--- src/rtl/ls163_ctrl_front.sv ---
`default_nettype none
// ============================================================================
// Module   : ls163_ctrl_front
// Purpose  : Board front end for a 74LS163-style counter. Synchronises and
//            debounces the push-buttons, turns presses into one-cycle
//            active-low clear/load strobes, latches switch data for parallel
//            load, and produces enp from a prescaler (run) or from single-step
//            presses (step).
// Revision : 1.0 - initial release
// ============================================================================
module ls163_ctrl_front #(
  parameter int DEBOUNCE_CYCLES = 650000,
  parameter int PRESCALE        = 27
) (
  input  logic       clk,
  input  logic       reset,
  input  logic       btn_clear,
  input  logic       btn_load,
  input  logic       btn_step,
  input  logic       sw_run,
  input  logic [3:0] sw_data,
  output logic       clear_n,
  output logic       load_n,
  output logic       ent,
  output logic       enp,
  output logic       a,
  output logic       b,
  output logic       c,
  output logic       d
);

  localparam int DW = $clog2(DEBOUNCE_CYCLES) + 1;
  localparam int PW = $clog2(PRESCALE) + 1;
  localparam logic [DW-1:0] DB_LAST  = DW'(DEBOUNCE_CYCLES - 1);
  localparam logic [PW-1:0] PRE_LAST = PW'(PRESCALE - 1);

  // Bit map of the synchroniser vector: [2:0] buttons {step,load,clear},
  // [3] run switch, [7:4] data switches {d,c,b,a}.
  logic [7:0] sync1_q, sync1_d;
  logic [7:0] sync2_q, sync2_d;
  logic [2:0] btn_s;
  logic       run_s;
  logic [3:0] data_s;
  logic [2:0] press_w;

  // Two-stage synchroniser input selection for every raw pin.
  always_comb begin
    sync1_d = {sw_data, sw_run, btn_step, btn_load, btn_clear};
    sync2_d = sync1_q;
  end

  // Synchroniser flops; nothing downstream looks at the raw pins.
  always_ff @(posedge clk or posedge reset) begin
    if (reset) begin
      sync1_q <= '0;
      sync2_q <= '0;
    end else begin
      sync1_q <= sync1_d;
      sync2_q <= sync2_d;
    end
  end

  assign btn_s  = sync2_q[2:0];
  assign run_s  = sync2_q[3];
  assign data_s = sync2_q[7:4];

  // One debouncer per button. A press event is the 0->1 edge of the
  // debounced level, seen one cycle after the level flips.
  for (genvar i = 0; i < 3; i++) begin : g_db
    logic [DW-1:0] cnt_q, cnt_d;
    logic          deb_q, deb_d;
    logic          prev_q, prev_d;

    // Count while synced and debounced levels disagree; flip at the limit.
    always_comb begin
      cnt_d  = '0;
      deb_d  = deb_q;
      prev_d = deb_q;
      if (btn_s[i] != deb_q) begin
        if (cnt_q == DB_LAST) begin
          deb_d = btn_s[i];
        end else begin
          cnt_d = cnt_q + 1'b1;
        end
      end
    end

    // Debounce state registers.
    always_ff @(posedge clk or posedge reset) begin
      if (reset) begin
        cnt_q  <= '0;
        deb_q  <= 1'b0;
        prev_q <= 1'b0;
      end else begin
        cnt_q  <= cnt_d;
        deb_q  <= deb_d;
        prev_q <= prev_d;
      end
    end

    assign press_w[i] = deb_q & ~prev_q;
  end

  logic          clear_n_q, clear_n_d;
  logic          load_n_q, load_n_d;
  logic          ent_q, ent_d;
  logic          enp_q, enp_d;
  logic [3:0]    data_q, data_d;
  logic [PW-1:0] pre_q, pre_d;
  logic          clr_ev, ld_ev, st_ev;

  // Strobe generation with clear > load > step/run priority, plus prescaler.
  always_comb begin
    clr_ev    = press_w[0];
    ld_ev     = press_w[1] & ~clr_ev;
    st_ev     = press_w[2];
    clear_n_d = ~clr_ev;
    load_n_d  = ~ld_ev;
    ent_d     = 1'b1;
    data_d    = data_q;
    pre_d     = '0;
    enp_d     = 1'b0;
    if (ld_ev) begin
      data_d = data_s;
    end
    if (run_s) begin
      // A suppressed tick is lost but the count still wraps normally.
      if (!clr_ev && pre_q != PRE_LAST) begin
        pre_d = pre_q + 1'b1;
      end
      enp_d = (pre_q == PRE_LAST) & ~clr_ev & ~ld_ev;
    end else begin
      enp_d = st_ev & ~clr_ev & ~ld_ev;
    end
  end

  // Output registers; reset holds the counter in clear with counting off.
  always_ff @(posedge clk or posedge reset) begin
    if (reset) begin
      clear_n_q <= 1'b0;
      load_n_q  <= 1'b1;
      ent_q     <= 1'b0;
      enp_q     <= 1'b0;
      data_q    <= '0;
      pre_q     <= '0;
    end else begin
      clear_n_q <= clear_n_d;
      load_n_q  <= load_n_d;
      ent_q     <= ent_d;
      enp_q     <= enp_d;
      data_q    <= data_d;
      pre_q     <= pre_d;
    end
  end

  assign clear_n = clear_n_q;
  assign load_n  = load_n_q;
  assign ent     = ent_q;
  assign enp     = enp_q;
  assign a       = data_q[0];
  assign b       = data_q[1];
  assign c       = data_q[2];
  assign d       = data_q[3];

endmodule
`default_nettype wire

--- config.mk ---
export PLATFORM = ihp-sg13g2
export DESIGN_NAME = ls163_ctrl_front
export DESIGN_NICKNAME = d
export VERILOG_FILES = /design/src/rtl/ls163_ctrl_front.sv
export SDC_FILE = /design/constraint.sdc
export NUM_CORES = 1
export LEC_CHECK = 0
export ABC_AREA = 1
export BUFFER_PORTS_ARGS = -buffer_cell sg13g2_buf_2
export CORE_ASPECT_RATIO = 1.1
export CORE_MARGIN = 35
export CORE_UTILIZATION = 59
export CTS_CLUSTER_SIZE = 4
export DETAILED_ROUTE_END_ITERATION = 8
export PLACE_DENSITY = 0.81
export SLEW_MARGIN = 20
export SYNTH_ARGS = -nofsm -noshare
export SYNTH_HDL_FRONTEND = slang
export SYNTH_SLANG_ARGS = --single-unit
export TNS_END_PERCENT = 5
--- constraint.sdc ---
create_clock -name clk -period 2.64 [get_ports clk]
set_clock_uncertainty 0.05 [all_clocks]
set_input_delay 0.132 -clock clk [delete_from_list [all_inputs] [get_ports clk]]
set_output_delay 0.132 -clock clk [all_outputs]
set_load 0.01 [all_outputs]
==> metrics.cfg, run 1 <==
[detailed_routing]
drt-vias-per-instance=5.83
dr_total_vias=2878
wl_metal2_um=5820
dr.pass1.iters=4
dr_wl_metal4_um=109
drtIter0Drc=68
wl_per_cell_um=20.7
metal3_length_um=4310
routed_wl_um=10200
drc_errors=0
drtAntennaViolNets=0

[timing]
setup_ws_ns=0.752
final.min_clock_period_ns=1.89
worstMarginPinSlew_ns=0.227
fmax_mhz=530
finalHoldViolations=0
relSlewSlack_pct=90.9
final_max_slew_viol_count=0
drv_fanout=1
tns_ns=0
finalSetupViolCount=0
rsz0062_at_grt=no
finalCritPeriodShare_pct=71.5

[layout]
syn2layout_area_growth_pct=11.9
antenna_cells=0
fin_nets=493
drive_gt1_share_pct=10.1
fin_cells=494

[clock_tree]
root_buffer=buf_4
cts_hold_buf=8
cts.path.max_buffers=2
cts_setup_buffers=0
clock-sinks=99
clock_latency_ns=0.33
numCtsBuffers=17
cts_resized=0
clk_pin_slew_ns=0.04
cts_tree=done
htreeDepth=4

[placed_design]
dp_hpwl_um=7540
dp_slack_ns=0.809
port_buffers=17
dp.cells=456
gp_congestion=0.483

[critical_path]
path_cells=nand2_2, nor3_2, nand4_1, nor3_2, nand3_1, nor3_2, nand3_1, nor3_2, nand3_1, nand2_1, nor2_1
end_kind=flip-flop
cpMaxStageDelayCell=nand3_1
crit_type=flip-flop to flip-flop
rr_startpoint=g_db[0].cnt_q[0]$_DFF_PP0_
critPathMaxStageDelay_ns=0.23
crit_buf_inv=0
required_ns=2.81
cp_max_fo=5
crit_path_start_kind=flip-flop
arrival_ns=2.06
critPathTopFamily=simple AND/OR/NAND/NOR gates
startpoint=g_db[0].cnt_q[0]$_DFF_PP0_
cpMostUsedCell=nor3_2

[floorplanning]
ios=18
die_y_um=188
core_area_um2=12200
die_x_um=178
initial_core_util_pct=61.6
nWellTaps=0
die_area_um2=33500
rows=30

[logic_synthesis]
yosys.area.top_type=dfrbpq_1
ys_warn_count=1
syn_area_per_cell_um2=17.9
ys_seq_area_share_pct=64.5
ys_types=21
synth_area_leaders=dfrbpq_1 65%, nor2_1 8.8%, nor3_1 7.8%
syn_nets=429
ys.flop_type=dfrbpq_1
syn_area_um2=7510
synth_seq_cells=99
ys_top_cells_by_count=99 x dfrbpq_1, 91 x nor2_1, 65 x nor3_1, 64 x inv_1, 28 x nand2_1
netlist.area_leader.share_pct=64.5
yosysMostFrequentCell=dfrbpq_1
netlist_instances=419

[grt]
globalRouteOverflowTotal=0
grt_start_max_net_pins=17
grt_pass1_vias=2976
grt_pass1_wl_um=17300
track_usage_pct=4.33
antenna_found_initial=0

[flow_run]
maxCapViolations=0

[power_and_ir_drop]
vdd_drop_max_v=0.00270
leakage_nw=285
power_density_nw_per_um2=350

[run_status]
run_status=finished, violations left
violations=fanout limit

[min_path]
hold_class=input port to async pin

area by class of cell:
| type | count | area, um2 |
|---|---|---|
| Clock buffer | 17 | 392 |
| Inverter | 64 | 348 |
| Clock inverter | 13 | 70.8 |
| Timing Repair Buffer | 48 | 454 |
| Sequential cell | 99 | 4850 |
| Tie cell | 1 | 7.26 |
| Fill cell | 539 | 3780 |
| Multi-Input combinational cell | 252 | 2290 |
cells in the final DEF, fill, tap and decap left out, types with 2 or more instances in the layout:
master | synthesis | routed
dfrbpq_1 | 99 | 99
nor2_1 | 91 | 91
inv_1 | 64 | 77
nor3_1 | 65 | 65
nand2_1 | 28 | 28
buf_1 | 3 | 22
buf_2 | 0 | 18
buf_8 | 0 | 16
nand3_1 | 11 | 11
nor3_2 | 11 | 11
nand4_1 | 9 | 9
nor2b_1 | 8 | 8
dlygate4sd3_1 | 0 | 8
nor4_1 | 6 | 6
mux2_1 | 6 | 6
and2_1 | 5 | 5
xor2_1 | 3 | 3
nand2_2 | 2 | 2
nor4_2 | 2 | 2
a21oi_1 | 2 | 2
per-layer routing:
layer	GRT usage (%)	share of wire (%)	up-vias
Metal1	-	-	1568
Metal5	0	0.059	-
Metal4	0	1.1	3
Metal3	6.91	42	34
Metal2	10.8	57	1273
logic make-up after synthesis:
family	count (synthesis)	synth area share, %
xor+xnor	4	0.773
other cells	1	0.0966
flops	99	64.5
compound gates	2	0.241
buf+inv	67	4.93
mux	6	1.45
simple gates	240	28.0
sequential cells by signal (all words and copies together) (netlist names):
| signal | flops |
|---|---|
| data_q | 4 |
| load_n | 1 |
| g_db.cnt_q | 63 |
| pre_q | 6 |
| g_db.prev_q | 3 |
| sync2_q | 8 |
| sync1_q | 8 |
| clear_n | 1 |
| enp | 1 |
| g_db.deb_q | 3 |
| ent | 1 |
worst paths after layout:
check                                               to  slack, ns  cells after the start
max                        g_db[0].cnt_q[20]$_DFF_PP0_       0.75                     11
min                         g_db[1].cnt_q[1]$_DFF_PP0_       0.07                      2
max reg2reg                g_db[0].cnt_q[20]$_DFF_PP0_       0.75                     11
min reg2reg                       sync2_q[4]$_DFF_PP0_       0.14                      0
max in group asynchronous  g_db[0].cnt_q[15]$_DFF_PP0_       1.66                      6
min in group clk                  sync2_q[4]$_DFF_PP0_       0.14                      0
report_power, final:
group	total, mW	internal [mW]	switching (mW)
sequential	2.05	2.04	0.00817
clock	0.834	0.472	0.362
combinational	0.0632	0.0229	0.0403
metrics by stage:
stage	utilization, %	instance area, um2	power (mW)	hold slack, ns
after CTS	69.0	8410	2.97	0.0606
after detailed placement	64.1	7810	2.13	0.134
final	69.0	8410	2.95	0.0723
after floorplan	-	7510	2.11	0.114
after global placement	64.1	7810	2.12	0.135
after global routing	69.0	8410	3.03	0.0601
Power figures use the tool's default switching activity.
==> run 2: changes to the inputs <==
clock period = 1.95 ns   (was 2.64 ns; I/O delays follow)
==> run 2 against run 1 <==
The flow still finishes with violations (fanout limit). Count of clock-buffer cells in the layout is the same. Routed wire length shrank 3.1%. Critical path depth shrank 1. First-iteration DRC count grew 79%. Sequential share of layout area shrank 0.42 points. Non-clock buffer count grew 6. Worst setup slack lost 0.65 ns. Die area is the same. Sequential cell count is the same. Fmax grew 1.9%. Worst hold slack gained 0.071 ns. Critical path type unchanged. Largest power group unchanged.
==> metrics.cfg, run 2 (synthesized netlist as in run 1, its figures left out) <==
[critical_path]
cpMostUsedCell=nor3_2
arrival_ns=2.03  ; -0.03 ns
crit_buf_inv=0  ; unchanged
critPathMaxStageDelay_ns=0.23  ; about the same
critPathTopFamily=simple AND/OR/NAND/NOR gates
cp_max_fo=4  ; -1
crit_path_start_kind=flip-flop
crit_type=flip-flop to flip-flop
path_cells=nand3_1, nor3_2, nand4_1, nor3_2, nand4_1, nor3_2, nand2_1, nor2b_1, nand3_1, nor2b_1
end_kind=flip-flop
required_ns=2.12  ; -0.69 ns
cpMaxStageDelayCell=nand4_1

[placed_design]
placed_cell_area_um2=7810  ; about the same
dp_hpwl_um=7210  ; -4.3%
port_buffers=17  ; unchanged
dp_slack_ns=0.117  ; -0.692 ns
gp_congestion=0.483  ; about the same

[clock_tree]
cts_tree=done
clk_pin_slew_ns=0.04  ; about the same
root_buffer=buf_4
clock-sinks=99  ; unchanged
numCtsBuffers=17  ; unchanged
cts_resized=0  ; unchanged
htreeDepth=4  ; unchanged
cts.path.max_buffers=2  ; unchanged
clock_latency_ns=0.34  ; about the same

[floorplanning]
nWellTaps=0  ; unchanged
initial_core_util_pct=61.6  ; unchanged
die_x_um=178  ; unchanged
core_area_um2=12200  ; unchanged
ios=18  ; unchanged
rows=30  ; unchanged
die_y_um=188  ; unchanged
die_area_um2=33500  ; unchanged

[detailed_routing]
dr.pass1.iters=4  ; unchanged
routed_wl_um=9930  ; -3.1%
drt-vias-per-instance=5.83  ; +0.14%
wl_per_cell_um=19.9  ; -4.3%
wl_metal2_um=5570  ; -4.2%
drtAntennaViolNets=0  ; unchanged
dr_wl_metal4_um=98  ; -10%
dr_total_vias=2917  ; +1.4%
drtIter0Drc=122  ; +79%
drc_errors=0  ; unchanged
metal3_length_um=4260  ; -1.3%

[layout]
final_cell_mix=99 x dfrbpq_1, 91 x nor2_1, 76 x inv_1
fin_nets=499  ; +1.2%
syn2layout_area_growth_pct=12.7
drive_gt1_share_pct=10.4  ; +0.28 points
mostFrequentLayoutCell=dfrbpq_1
num-fill-cells=527  ; -2.2%
largest_reg_flops=63  ; unchanged
antenna_cells=0  ; unchanged
top_register=g_db.cnt_q
final_area_um2=8470  ; +0.73%
largestRegisters=g_db.cnt_q x63, sync1_q x8, sync2_q x8
final_util_pct=69.5  ; +0.51 points

[run_status]
violations=fanout limit
run_status=finished, violations left

[flow_run]
maxCapViolations=0  ; unchanged

[timing]
finalCritPeriodShare_pct=95.0  ; +24 points
rsz0062_at_grt=yes
finalHoldViolations=0  ; unchanged
finalSetupViolCount=0  ; unchanged
setup_ws_ns=0.0972  ; -0.655 ns
relSlewSlack_pct=91.0  ; about the same
final.min_clock_period_ns=1.85  ; -0.0351 ns
drv_fanout=1  ; unchanged
worstMarginPinSlew_ns=0.226  ; -0.00135 ns
tns_ns=0  ; unchanged
fmax_mhz=540  ; +1.9%
final_max_slew_viol_count=0  ; unchanged

[min_path]
hold_class=flip-flop to flip-flop

[grt]
track_usage_pct=4.29  ; -0.046 points
antenna_found_initial=0  ; unchanged
grt_start_max_net_pins=17  ; unchanged
grt_pass1_wl_um=17000  ; -1.3%
grt_pass1_vias=2964  ; -0.40%
globalRouteOverflowTotal=0  ; unchanged

[power_and_ir_drop]
total_power_mw=3.99  ; +36%
vdd_drop_max_v=0.00335  ; +24%
power_density_nw_per_um2=472  ; +35%
leakage_nw=284  ; -0.28%

==> run 2: changes by cell type in the layout (fill, tap and decap cells not counted), sizes merged <==
cell,change
dlygate4sd3,+1
buf,+5
==> run 2: final cells by class <==
class | instances | area (um2) | share of cell area (%)
sequential | 99 | 4850 | 57.3
clock buffer | 17 | 392 | 4.63
tie | 1 | 7.26 | 0.0857
clock inverter | 13 | 70.8 | 0.835
multi-input combinational | 252 | 2290 | 27.0
timing repair buffer | 54 | 513 | 6.06
inverter | 64 | 350 | 4.13
==> run 2: what timing repair did <==
item / in CTS / in global routing
setup endpoints to repair: 0 / 10
hold buffers: 9 / 0
hold endpoints to repair: 12 / 0
setup buffers: 0 / 6
==> run 2: worst reg2reg max path, stage by stage, from the launching register on <==
cell      delay (ns)
dfrbpq_1        0.21
nand3_1         0.15
nor3_2          0.17
nand4_1         0.22
nor3_2          0.15
nand4_1         0.23
nor3_2          0.16
nand2_1         0.10
nor2b_1         0.13
nand3_1         0.09
nor2b_1         0.08
==> run 2: metrics by stage <==
step | instances | hold WS (ns)
floorplan | 419 | 0.0797
global placement | 455 | 0.135
detailed placement | 455 | 0.134
CTS | 494 | 0.144
global route | 500 | 0.139
finish | 500 | 0.144
==> run 2: path summary, 6_finish.rpt <==
kind	start	to	slack, ns	depth (start not counted)
setup / recovery	g_db[1].cnt_q[0]$_DFF_PP0_	g_db[1].cnt_q[20]$_DFF_PP0_	0.1	10
hold / removal	sync1_q[6]$_DFF_PP0_	sync2_q[6]$_DFF_PP0_	0.14	0
setup reg to reg	g_db[1].cnt_q[0]$_DFF_PP0_	g_db[1].cnt_q[20]$_DFF_PP0_	0.1	10
hold reg to reg	sync1_q[6]$_DFF_PP0_	sync2_q[6]$_DFF_PP0_	0.14	0
max in group asynchronous	reset	g_db[0].cnt_q[6]$_DFF_PP0_	0.89	6
min in group asynchronous	reset	g_db[1].cnt_q[7]$_DFF_PP0_	0.36	3
==> run 2: routing by layer <==
metal | vias to the layer above | part of all wire (%) | GRT usage (%)
Metal3 | 27 | 43 | 6.89
Metal4 | 0 | 0.99 | 0
Metal2 | 1308 | 56 | 10.6
Metal5 | - | 0 | 0
Metal1 | 1582 | - | -
==> run 2: power by group <==
group | total [mW] | internal, mW | switching (mW)
combinational | 0.0854 | 0.0318 | 0.0536
clock | 1.13 | 0.639 | 0.495
sequential | 2.77 | 2.76 | 0.0112
total | 3.99 | 3.43 | 0.559
==> run 3: changes to the inputs <==
BUFFER_PORTS_ARGS = unset   (was -buffer_cell sg13g2_buf_2)
CORE_UTILIZATION = 61   (was 59)
CTS_CLUSTER_SIZE = 7   (was 4)
DONT_BUFFER_PORTS = 1   (was unset)
PLACE_DENSITY = 0.82   (was 0.81)
==> run 3 against run 2 <==
The run still ends with fanout limit unresolved. Clock power about the same. Die area down 2.0%. Utilization up 0.16 points. Worst setup slack better by 0.048 ns. Critical endpoint is now g_db[0].cnt_q[19]$_DFF_PP0_. Highest routed layer unchanged.
==> metrics.cfg, run 3 (synthesized netlist as in run 1, its figures left out) <==
[run_status]
run_status=finished, violations left
violations=fanout limit

[clock_tree]
cts_tree=done
clk_pin_slew_ns=0.04  ; about the same
root_buffer=buf_4
htreeDepth=4  ; unchanged
clock_latency_ns=0.34  ; about the same
clock-sinks=99  ; unchanged
cts.path.max_buffers=2  ; unchanged
numCtsBuffers=17  ; unchanged
cts_resized=0  ; unchanged

[power_and_ir_drop]
power_density_nw_per_um2=478  ; +1.4%
vdd_drop_max_v=0.00425  ; +27%
leakage_nw=275  ; -3.4%
total_power_mw=3.99  ; -0.14%

[critical_path]
required_ns=2.09  ; -0.03 ns
worst-path-stages=10  ; unchanged
arrival_ns=1.95  ; -0.08 ns
cp_max_fo=5  ; +1
crit_type=flip-flop to flip-flop
cpMaxStageDelayCell=nand3_1
ff2ff_path_depth=10  ; unchanged
critPathTopFamily=simple AND/OR/NAND/NOR gates
end_kind=flip-flop
cpMostUsedCell=nor3_2
crit_path_start_kind=flip-flop
crit_buf_inv=0  ; unchanged
critPathMaxStageDelay_ns=0.21  ; -0.02 ns
path_cells=nand2_2, nor3_2, nand4_1, nor3_2, nand3_1, nor3_2, nand3_1, nor3_2, nor2_1, nor3_1

[grt]
track_usage_pct=4.54  ; +0.26 points
globalRouteOverflowTotal=0  ; unchanged
grt_pass1_vias=2938  ; -0.88%
grt_pass1_wl_um=17400  ; +2.3%
antenna_found_initial=0  ; unchanged
grt_start_max_net_pins=17  ; unchanged

[layout]
drive_gt1_share_pct=6.98  ; -3.4 points
final_area_um2=8340  ; -1.6%
top_register=g_db.cnt_q
largest_reg_flops=63  ; unchanged
final_cell_mix=99 x dfrbpq_1, 91 x nor2_1, 76 x inv_1
multiInputGateArea_um2=2290  ; unchanged
mostFrequentLayoutCell=dfrbpq_1
antenna_cells=0  ; unchanged
syn2layout_area_growth_pct=11.0
fin_nets=486  ; -2.6%
largestRegisters=g_db.cnt_q x63, sync1_q x8, sync2_q x8
num-fill-cells=520  ; -1.3%
seq_area_um2=4850  ; unchanged

[detailed_routing]
drt-vias-per-instance=5.92  ; +1.5%
drtIter0Drc=109  ; -11%
drc_errors=0  ; unchanged
dr_total_vias=2884  ; -1.1%
routed_wl_um=10600  ; +6.4%
drtAntennaViolNets=0  ; unchanged
dr.pass1.iters=4  ; unchanged
wl_per_cell_um=21.7  ; +9.2%

[floorplanning]
core_area_um2=12000  ; -1.8%
ios=18  ; unchanged
rows=30  ; unchanged
nWellTaps=0  ; unchanged
die_x_um=176  ; -1.0%
initial_core_util_pct=62.7  ; +1.1 points
die_y_um=186  ; -1.0%
die_area_um2=32800  ; -2.0%

[flow_run]
maxCapViolations=0  ; unchanged

[timing]
fmax_mhz=554  ; +2.7%
finalSetupViolCount=0  ; unchanged
finalHoldViolations=0  ; unchanged
rsz0062_at_grt=yes
relSlewSlack_pct=91.0  ; about the same
final.min_clock_period_ns=1.80  ; -0.0485 ns
worstMarginPinSlew_ns=0.225  ; -0.000767 ns
drv_fanout=1  ; unchanged
finalCritPeriodShare_pct=92.5  ; -2.5 points
final_max_slew_viol_count=0  ; unchanged

[min_path]
hold_class=input port to flip-flop
hold_depth=1  ; +1

[placed_design]
placed_cell_area_um2=7650  ; -2.0%
dp_hpwl_um=7870  ; +9.1%
gp_congestion=0.470  ; -2.7%
port_buffers=0  ; -17

[run 3: layout make-up]
class	instances	share of cell area, %
clock buffers	17	4.70
clock inverters	13	0.849
inverters	64	4.20
multi-input cells	252	27.4
flip-flops and latches	99	58.2
tie cells	1	0.0871
repair buffers	41	4.57
[run 3: path summary, 6_finish.rpt]
path,startpoint,endpoint,slack (ns)
hold reg to reg,sync1_q[7]$_DFF_PP0_,sync2_q[7]$_DFF_PP0_,0.14
setup / recovery,g_db[0].cnt_q[0]$_DFF_PP0_,g_db[0].cnt_q[19]$_DFF_PP0_,0.15
max in group asynchronous,reset,sync1_q[7]$_DFF_PP0_,0.97
min in group asynchronous,reset,g_db[1].cnt_q[0]$_DFF_PP0_,0.28
setup reg to reg,g_db[0].cnt_q[0]$_DFF_PP0_,g_db[0].cnt_q[19]$_DFF_PP0_,0.15
hold / removal,sw_data[3],sync1_q[7]$_DFF_PP0_,0.10
[run 3: routing by layer]
metal | vias to the layer above | routed length [um] | global-route usage (%)
Metal2 | 1269 | 6150 | 12.5
Metal5 | - | 0 | 0
Metal4 | 0 | 322 | 0
Metal3 | 62 | 4090 | 6.41
Metal1 | 1553 | - | -
[run 3: timing repair]
action / in CTS / in global routing
hold endpoints to repair: 10 / 0
endpoints found under the setup margin: 0 / 9
hold buffers: 9 / 0
setup buffers: 0 / 10
[run 3: per-stage QoR]
stage,instances,setup TNS (ns),util (%),hold slack (ns),worst slack (ns)
2_1_floorplan,419,0,-,0.0797,0.370
3_3_place_gp,438,0,63.9,0.0802,0.216
3_5_place_dp,438,0,63.9,0.0801,0.134
4_1_cts,477,0,69.0,0.0786,0.142
5_1_grt,487,-0.0599,69.6,0.0737,-0.0462
6_report,487,0,69.6,0.103,0.146
[run 3: power by group]
| part | internal, mW | switching [mW] | total (mW) |
|---|---|---|---|
| Sequential | 2.76 | 0.0118 | 2.78 |
| Combinational | 0.0261 | 0.0510 | 0.0772 |
| Clock | 0.639 | 0.497 | 1.14 |
| Total | 3.43 | 0.559 | 3.99 |
